<file path="src/rtl/sap1_ctrl_pkg.sv">
// Shared definitions for the SAP-1 controller/sequencer:
// opcodes, T-state indices and the control-word layout.
package sap1_ctrl_pkg;

    localparam logic [3:0] OP_LDA = 4'b0000;
    localparam logic [3:0] OP_ADD = 4'b0001;
    localparam logic [3:0] OP_SUB = 4'b0010;
    localparam logic [3:0] OP_OUT = 4'b1110;
    localparam logic [3:0] OP_HLT = 4'b1111;

    localparam int T1 = 0;
    localparam int T2 = 1;
    localparam int T3 = 2;
    localparam int T4 = 3;
    localparam int T5 = 4;
    localparam int T6 = 5;

    typedef struct packed {
        logic Cp;
        logic Ep;
        logic Lm_bar;
        logic CE_bar;
        logic Li_bar;
        logic Ei_bar;
        logic La_bar;
        logic Ea;
        logic Su;
        logic Eu;
        logic Lb_bar;
        logic Lo_bar;
    } ctrl_word_t;

    localparam ctrl_word_t CW_IDLE = '{
        Cp:     1'b0,
        Ep:     1'b0,
        Lm_bar: 1'b1,
        CE_bar: 1'b1,
        Li_bar: 1'b1,
        Ei_bar: 1'b1,
        La_bar: 1'b1,
        Ea:     1'b0,
        Su:     1'b0,
        Eu:     1'b0,
        Lb_bar: 1'b1,
        Lo_bar: 1'b1
    };

    typedef enum logic {
        MODE_RUN  = 1'b0,
        MODE_HALT = 1'b1
    } mode_t;

    // Number of W-bus drivers a control word enables at once.
    function automatic logic [2:0] bus_drivers(input ctrl_word_t cw);
        return 3'(cw.Ep) + 3'(!cw.CE_bar) + 3'(!cw.Ei_bar)
             + 3'(cw.Ea) + 3'(cw.Eu);
    endfunction

    function automatic logic op_known(input logic [3:0] op);
        return (op == OP_LDA) || (op == OP_ADD) || (op == OP_SUB)
            || (op == OP_OUT) || (op == OP_HLT);
    endfunction

endpackage

</file>
<file path="src/rtl/ring_counter.sv">
// One-hot T-state ring: rotates each edge, can hold in place
// or return early to the first state.
module ring_counter #(
    parameter int NUM_T = 6
) (
    input  logic             clk_i,
    input  logic             clr_i,
    input  logic             hold_i,
    input  logic             ret_i,
    output logic [NUM_T-1:0] state_o
);

    localparam logic [NUM_T-1:0] FIRST = NUM_T'(1);

    logic [NUM_T-1:0] state_q;
    logic [NUM_T-1:0] state_d;

    always_comb begin
        state_d = state_q;
        if (hold_i) begin
            state_d = state_q;
        end else if (ret_i) begin
            state_d = FIRST;
        end else begin
            state_d = {state_q[NUM_T-2:0], state_q[NUM_T-1]};
        end
    end

    always_ff @(posedge clk_i) begin
        if (clr_i) begin
            state_q <= FIRST;
        end else begin
            state_q <= state_d;
        end
    end

    assign state_o = state_q;

endmodule

</file>
<file path="src/rtl/controller_sequencer.sv">
// SAP-1 controller/sequencer: T-state ring plus microinstruction decoder.
// Build option SEQ_VARIABLE_CYCLE_EN skips trailing nop T-states.
module controller_sequencer
    import sap1_ctrl_pkg::*;
#(
    parameter int NUM_T = 6,
    parameter int OP_W  = 4
) (
    input  logic             CLK_bar,
    input  logic             CLR,
    input  logic [OP_W-1:0]  opcode,
    output logic             Cp,
    output logic             Ep,
    output logic             Lm_bar,
    output logic             CE_bar,
    output logic             Li_bar,
    output logic             Ei_bar,
    output logic             La_bar,
    output logic             Ea,
    output logic             Su,
    output logic             Eu,
    output logic             Lb_bar,
    output logic             Lo_bar,
    output logic             HLT,
    output logic [NUM_T-1:0] T_state
);

    mode_t            mode_q;
    logic [NUM_T-1:0] t;
    logic [3:0]       op;
    logic             halted;
    logic             halt_req;
    logic             hold;
    logic             ret;
    ctrl_word_t       cw;
    logic             hlt;

    assign op       = opcode[3:0];
    assign halted   = (mode_q == MODE_HALT);
    assign halt_req = !halted && t[T4] && (op == OP_HLT);
    assign hold     = halted || halt_req;

`ifdef SEQ_VARIABLE_CYCLE_EN
    // Unknown opcodes can only be recognised once the IR is valid in T4.
    assign ret = (t[T5] && (op == OP_LDA))
              || (t[T4] && (op == OP_OUT))
              || (t[T4] && !op_known(op));
`else
    assign ret = 1'b0;
`endif

    ring_counter #(
        .NUM_T (NUM_T)
    ) u_ring (
        .clk_i   (CLK_bar),
        .clr_i   (CLR),
        .hold_i  (hold),
        .ret_i   (ret),
        .state_o (t)
    );

    always_ff @(posedge CLK_bar) begin
        if (CLR) begin
            mode_q <= MODE_RUN;
        end else if (halt_req) begin
            mode_q <= MODE_HALT;
        end
    end

    always_comb begin
        cw  = CW_IDLE;
        hlt = 1'b0;
        if (halted) begin
            hlt = 1'b1;
        end else begin
            unique case (1'b1)
                t[T1]: begin
                    cw.Ep     = 1'b1;
                    cw.Lm_bar = 1'b0;
                end
                t[T2]: begin
                    cw.Cp = 1'b1;
                end
                t[T3]: begin
                    cw.CE_bar = 1'b0;
                    cw.Li_bar = 1'b0;
                end
                t[T4]: begin
                    case (op)
                        OP_LDA, OP_ADD, OP_SUB: begin
                            cw.Ei_bar = 1'b0;
                            cw.Lm_bar = 1'b0;
                        end
                        OP_OUT: begin
                            cw.Ea     = 1'b1;
                            cw.Lo_bar = 1'b0;
                        end
                        OP_HLT: hlt = 1'b1;
                        default: ;
                    endcase
                end
                t[T5]: begin
                    case (op)
                        OP_LDA: begin
                            cw.CE_bar = 1'b0;
                            cw.La_bar = 1'b0;
                        end
                        OP_ADD, OP_SUB: begin
                            cw.CE_bar = 1'b0;
                            cw.Lb_bar = 1'b0;
                        end
                        default: ;
                    endcase
                end
                t[T6]: begin
                    if ((op == OP_ADD) || (op == OP_SUB)) begin
                        cw.Eu     = 1'b1;
                        cw.La_bar = 1'b0;
                        cw.Su     = (op == OP_SUB);
                    end
                end
                default: ;
            endcase
        end
    end

    assert property (@(posedge CLK_bar) bus_drivers(cw) <= 3'd1);

    assign Cp      = cw.Cp;
    assign Ep      = cw.Ep;
    assign Lm_bar  = cw.Lm_bar;
    assign CE_bar  = cw.CE_bar;
    assign Li_bar  = cw.Li_bar;
    assign Ei_bar  = cw.Ei_bar;
    assign La_bar  = cw.La_bar;
    assign Ea      = cw.Ea;
    assign Su      = cw.Su;
    assign Eu      = cw.Eu;
    assign Lb_bar  = cw.Lb_bar;
    assign Lo_bar  = cw.Lo_bar;
    assign HLT     = hlt;
    assign T_state = t;

endmodule

</file>
<file path="config.mk">
export PLATFORM = ihp-sg13g2
export DESIGN_NAME = controller_sequencer
export DESIGN_NICKNAME = d
export VERILOG_FILES = /design/src/rtl/sap1_ctrl_pkg.sv /design/src/rtl/ring_counter.sv /design/src/rtl/controller_sequencer.sv
export SDC_FILE = /design/constraint.sdc
export NUM_CORES = 1
export LEC_CHECK = 0
export BUFFER_PORTS_ARGS = -buffer_cell sg13g2_buf_2
export CAP_MARGIN = 40
export CORE_AREA = 18 18 81 84
export CTS_BUF_LIST = sg13g2_buf_8
export DETAILED_ROUTE_END_ITERATION = 6
export DIE_AREA = 0 0 99 102
export GPL_TIMING_DRIVEN = 1
export PLACE_DENSITY = 0.55
export SLEW_MARGIN = 40
export SYNTH_ARGS = -nofsm -noshare
export SYNTH_HDL_FRONTEND = slang
export SYNTH_SLANG_ARGS = --single-unit
</file>
<file path="constraint.sdc">
create_clock -name CLK_bar -period 1.2 [get_ports CLK_bar]
set_clock_uncertainty 0.2 [all_clocks]
set_input_delay 0.18 -clock CLK_bar [delete_from_list [all_inputs] [get_ports CLK_bar]]
set_output_delay 0.18 -clock CLK_bar [all_outputs]
set_load 0.03 [all_outputs]
</file>
==> out/results.ini, run 1 <==
[clocking]
insertion_delay_ns = 0.12
h-tree-depth = 1
clock_path_buffers = 2
cts_sinks = 7
cts_buffers = 3
cts.clk_slew.worst_paths_ns = 0.02
root_buffer = buf_8
cts_tree = done

[grt]
grt_pass1_wl_um = 4200
grt_usage = 0.0379
grt.overflow.total = 0
antenna_found_initial = 0
grt_pass1_vias = 674
grt_max_degree = 9

[synthesis]
synthFlopType = dfrbpq_1
synth_area_um2 = 934
syn_inst = 71
yosysTopAreaCellShare = 0.367
synth-seq-cells = 7
synth_warnings = 1
synth.area.top_cells = dfrbpq_1, nand3_1, nor4_1, nor3_1, nand4_1
avgSynthCellArea_um2 = 13.2
ys_types = 21
synth_seq_area_share = 0.367
synth_top_area_cell = dfrbpq_1

[placed_design]
post-place-ws_ns = 0.0513
gp_congestion = 0.471
dpl.cell_count = 109
post-dp-hpwl_um = 2080
numPortBuffers = 24

[hold_path]
whs_path_depth = 3
hp-start = CLR
holdPathEnd = halted
hold_path.class = in2reg

[power_and_ir_drop]
ir_worst_vdd_mv = 2.07
finalPower_mw = 0.750
p_per_area_nw_per_um2 = 524
p_leak_nw = 165

[floorplan]
rows = 17
ios = 25
die_w_um = 99
die-area_um2 = 10100
fp.dieH_um = 102
fp.coreArea_um2 = 4010
start_util = 0.233
n_tap_cell = 0

[drt]
ant_nets = 0
drc = 0
wire_per_inst_um = 22.3
drt-total-wl_um = 2640
drtIter0Drc = 78
viasPerCell = 5.64
num_vias = 666
drt_pass1_iterations = 4

[critical_path]
reg2regPathDepth = 7
required_ns = 0.82
crit_fanout = 2
end_kind = output pin
arrival_ns = 0.79
rr_endpoint = u_ring.state_o[0]
path_class = reg2out
r2r-start = u_ring.state_o[3]
startpoint_type = flop
r2r_setup_slack_ns = 0.09

[layout]
instances_no_fill = 118
area_growth_pct = 53.4
n_antenna_cell = 0
drive_gt1_frac = 0.331
nNetsFinal = 125

[sta]
slew_violations = 0
slew_headroom = 0.936
rsz0062_at_grt = true
hold_viol_final = 0
finalCriticalPeriod_ns = 1.17
drv_fanout = 0
postLayoutSetupSlackWorst_ns = 0.0325
tns_ns = 0
hold-worst-slack_ns = 0.0767
setup_viol = 0
finalCritPeriodShare = 0.973
worstMarginPinSlew_ns = 0.159
timing.fmax_mhz = 857

[job]
maxCapViolCount = 0

[outcome]
status = finished, final reports clean

-- stage by stage --
stage | area [um^2] | util
finish | 1430 | 0.357
CTS | 1370 | 0.343
detailed placement | 1260 | 0.315
global route | 1430 | 0.357
floorplan | 989 | -
global placement | 1260 | 0.315
-- layout by cell type, fill, tap and decap left out, types with 2 or more instances in the layout --
master and n:
tiehi 7, inv_2 2, buf_2 24, nor2_1 2, nor3_2 2, dfrbpq_2 3
inv_1 5, nor2b_1 2, buf_4 2, o21ai_1 2, and2_1 4, buf_8 4
nor4_1 5, nand4_1 5, nand2_1 6, nand2b_1 2, dfrbpq_1 4, nand3_1 10
buf_1 12, a21o_1 3, nor3_1 5
-- report_power, final --
group	total [mW]	switching, mW	internal [mW]
clock	0.254	0.0685	0.186
sequential	0.351	0.0121	0.339
combinational	0.145	0.0911	0.0534
total	0.750	0.172	0.579
-- worst max-delay path: stages, from the launching register on --
cell,delay [ns]
dfrbpq_2,0.18
nand3_1,0.10
buf_2,0.10
o21ai_1,0.13
buf_2,0.16
-- synthesized netlist by cell type, types with 2 or more instances --
cell,number
a21o_1,3
and2_1,4
dfrbpq_1,7
inv_1,6
nand2_1,6
nand2b_1,2
nand3_1,10
nand4_1,5
nor2_1,2
nor2b_1,3
nor3_1,7
nor4_1,6
o21ai_1,2
-- cell type report --
cell class | instances | area, um^2
Clock buffer | 3 | 70.8
Clock inverter | 1 | 5.44
Fill cell | 289 | 2580
Inverter | 6 | 36.3
Multi-Input combinational cell | 55 | 564
Sequential cell | 7 | 348
Tie cell | 7 | 50.8
Timing Repair Buffer | 39 | 357
-- flip-flops by register name, indices dropped and copies added (netlist names) --
register and count:
u_ring.state_o 6, halted 1
-- metal layers --
layer / vias up / routed length (um) / GRT usage / part of all wire
Metal5: - / 0 / 0 / 0
Metal4: 0 / 52 / 0.00141 / 0.020
Metal3: 10 / 1190 / 0.0569 / 0.45
Metal2: 303 / 1390 / 0.0973 / 0.53
Metal1: 353 / - / - / -
-- kinds of logic after synthesis --
| family | Yosys count | synth area share |
|---|---|---|
| DFF | 7 | 0.367 |
| xor gates and xnor gates | 1 | 0.0155 |
| other | 1 | 0.00777 |
| buffers and inverters | 8 | 0.0524 |
| and+or+nand+nor | 47 | 0.472 |
| AOI/OAI and AO/OA | 7 | 0.0854 |
-- repair_timing --
action,4_1_cts,5_1_grt
hold buffers,0,0
gates resized for setup,3,8
pin swaps,3,2
setup buffers,3,2
endpoints found under the setup margin,6,6
cloned,0,0
-- worst max path at each step --
stage | start | end | slack (ns) | depth (start not counted)
2_1_floorplan | u_ring.state_o[3] | halted | -0.05 | 3
3_5_place_dp | opcode[1] | u_ring.state_o[5] | 0.05 | 5
3_3_place_gp | opcode[3] | Ea | 0.07 | 5
5_1_grt | u_ring.state_o[3] | HLT | -0.04 | 4
4_1_cts | halted | Eu | 0.02 | 4
6_report | u_ring.state_o[3] | HLT | 0.03 | 4
Power figures use the tool's default switching activity.
==> inputs of run 2 (changes only) <==
--- a/config.mk
+++ b/config.mk
@@ -5,14 +5,14 @@
 export SDC_FILE = /design/constraint.sdc
 export NUM_CORES = 1
 export LEC_CHECK = 0
-export BUFFER_PORTS_ARGS = -buffer_cell sg13g2_buf_2
 export CAP_MARGIN = 40
 export CORE_AREA = 18 18 81 84
 export CTS_BUF_LIST = sg13g2_buf_8
 export DETAILED_ROUTE_END_ITERATION = 6
 export DIE_AREA = 0 0 99 102
+export DONT_BUFFER_PORTS = 1
 export GPL_TIMING_DRIVEN = 1
-export PLACE_DENSITY = 0.55
+export PLACE_DENSITY = 0.47
 export SLEW_MARGIN = 40
 export SYNTH_ARGS = -nofsm -noshare
 export SYNTH_HDL_FRONTEND = slang
==> run 2 against run 1 <==
  * Core utilization is 3.7 points lower
  * Register-to-register slack hardly changed
  * Worst setup slack better by 0.0087 ns
  * Clock power hardly changed
  * Flip-flop and latch count stayed put
  * Sequential share of layout area is 2.5 points higher
  * Critical path depth stayed put
  * Sequential power hardly changed
  * Critical path type unchanged
  * Critical endpoint is now Ea
==> out/results.ini, run 2 (synthesis gave the netlist of run 1 again) <==
[outcome]
status = finished, final reports clean  ; unchanged

[grt]
grt.overflow.total = 0  ; unchanged
top_usage_layer = Metal2  ; unchanged
use_metal2 = 0.0851  ; was 0.0973
grt_pass1_wl_um = 4080  ; was 4200 um
use_metal4 = 0  ; was 0.00141
antenna_found_initial = 0  ; unchanged
use_metal3 = 0.0661  ; was 0.0569
grt_pass1_vias = 639  ; was 674
grt_usage = 0.0374  ; was 0.0379
grt_max_degree = 11  ; was 9

[layout]
utilization = 0.320  ; was 0.357
layout_common_cells = buf_1, nand3_1, tiehi, buf_2  ; was buf_2, buf_1, nand3_1
fillers = 288  ; was 289
nNetsFinal = 111  ; was 125
drive_gt1_frac = 0.202  ; was 0.331
area_growth_pct = 37.5  ; was 53.4%
n_antenna_cell = 0  ; unchanged
stdcell_area_um2 = 1280  ; was 1430 um^2
instances_no_fill = 104  ; was 118
largest_reg_flops = 6  ; unchanged
final_common_cell = buf_1  ; was buf_2

[sta]
timing.fmax_mhz = 863  ; was 857 MHz
postLayoutSetupSlackWorst_ns = 0.0412  ; was 0.0325 ns
slew_headroom = 0.931  ; was 0.936
slew_violations = 0  ; unchanged
finalCriticalPeriod_ns = 1.16  ; was 1.17 ns
setup_viol = 0  ; unchanged
rsz0062_at_grt = true  ; unchanged
hold_viol_final = 0  ; unchanged
finalCritPeriodShare = 0.966  ; was 0.973
drv_fanout = 0  ; unchanged
worstMarginPinSlew_ns = 0.174  ; was 0.159 ns

[power_and_ir_drop]
p_sw_mw = 0.161  ; was 0.172 mW
swShare = 0.221  ; was 0.229
p_per_area_nw_per_um2 = 566  ; was 524 nW/um^2
ir_worst_vdd_mv = 8.56  ; was 2.07 mV
seqPwrFrac = 0.481  ; was 0.468
p_comb_frac = 0.168  ; was 0.193
p_int_mw = 0.566  ; was 0.579 mW
p_leak_nw = 172  ; was 165 nW
p_clk_frac = 0.352  ; was 0.339

[clocking]
cts_sinks = 7  ; unchanged
cts.clk_slew.worst_paths_ns = 0.02  ; about the same
h-tree-depth = 1  ; unchanged
cts_tree = done  ; unchanged
clock_path_buffers = 2  ; unchanged
root_buffer = buf_8  ; unchanged
insertion_delay_ns = 0.12  ; about the same
cts_buffers = 3  ; unchanged

[floorplan]
die_w_um = 99  ; unchanged
rows = 17  ; unchanged
ios = 25  ; unchanged
fp.coreArea_um2 = 4010  ; unchanged
start_util = 0.233  ; unchanged
n_tap_cell = 0  ; unchanged
die-area_um2 = 10100  ; unchanged
fp.dieH_um = 102  ; unchanged

[drt]
num_vias = 594  ; was 666
drt-total-wl_um = 2510  ; was 2640 um
drt_pass1_iterations = 2  ; was 4
viasPerCell = 5.71  ; was 5.64
drtIter0Drc = 44  ; was 78
drc = 0  ; unchanged
ant_nets = 0  ; unchanged
wire_per_inst_um = 24.1  ; was 22.3 um

[critical_path]
path_class = reg2out  ; unchanged
end_kind = output pin  ; unchanged
required_ns = 0.82  ; about the same
crit_fanout = 4  ; was 2
startpoint_type = flop  ; unchanged
arrival_ns = 0.78  ; was 0.79 ns

[placed_design]
placed_area_um2 = 1160  ; was 1260 um^2
dpl.cell_count = 98  ; was 109
post-place-ws_ns = 0.116  ; was 0.0513 ns
gp_congestion = 0.484  ; was 0.471
post-dp-hpwl_um = 2050  ; was 2080 um
numPortBuffers = 0  ; was 24

[hold_path]
hold_path.class = in2reg  ; unchanged

[job]
maxCapViolCount = 0  ; unchanged

[run 2: cell types whose count changed in the layout (fill, tap and decap cells not counted), sizes merged]
cell,before,now
buf,42,27
dlygate4sd3,0,1
[run 2: power groups by stage]
stage | combinational [mW] | sequential [mW] | clock, mW
floorplan | 0.0679 | 0.366 | 0
global placement | 0.115 | 0.351 | 0
detailed placement | 0.116 | 0.351 | 0
CTS | 0.120 | 0.349 | 0.262
global route | 0.134 | 0.351 | 0.276
finish | 0.122 | 0.349 | 0.255
[run 2: final cells by class]
| cell class | count | area [um^2] | share of cell area |
|---|---|---|---|
| repair buffers | 25 | 218 | 0.169 |
| tie cells | 7 | 50.8 | 0.0395 |
| flip-flops and latches | 7 | 345 | 0.268 |
| multi-input cells | 55 | 559 | 0.435 |
| inverters | 6 | 36.3 | 0.0282 |
| clock inverters | 1 | 5.44 | 0.00424 |
| clock buffers | 3 | 70.8 | 0.0551 |
[run 2: final timing paths]
path / start / end / slack, ns / depth (start not counted)
max: u_ring.state_o[3] / Ea / 0.04 / 4
min: CLR / u_ring.state_o[0] / 0.04 / 2
max reg2reg: halted / u_ring.state_o[0] / 0.10 / 4
min reg2reg: u_ring.state_o[4] / u_ring.state_o[4] / 0.16 / 2
[run 2: what timing repair did]
item                                   4_1_cts  5_1_grt
setup endpoints to repair                    3        7
setup buffers                                0        1
pin swaps                                    1        2
resized for setup                            2        7
hold buffers                                 1        0
endpoints found under the hold margin        2        0
[run 2: routing by layer]
layer	vias to the layer above	wire length [um]
Metal1	322	-
Metal2	267	1180
Metal3	5	1310
Metal4	0	19
Metal5	-	0
[run 2: worst max-delay path, stage by stage, from the launching register on]
cell      delay (ns)
dfrbpq_2        0.19
nand3_1         0.12
buf_1           0.11
nor3_2          0.10
buf_2           0.15
[run 2: per-stage QoR]
step	TNS (ns)	total power, mW	hold slack [ns]
after floorplan	-0.0583	0.434	0.173
after global placement	0	0.466	0.0416
after detailed placement	0	0.467	0.0446
after CTS	0	0.732	0.0428
after global routing	-0.0627	0.762	0.0433
final	0	0.726	0.0379
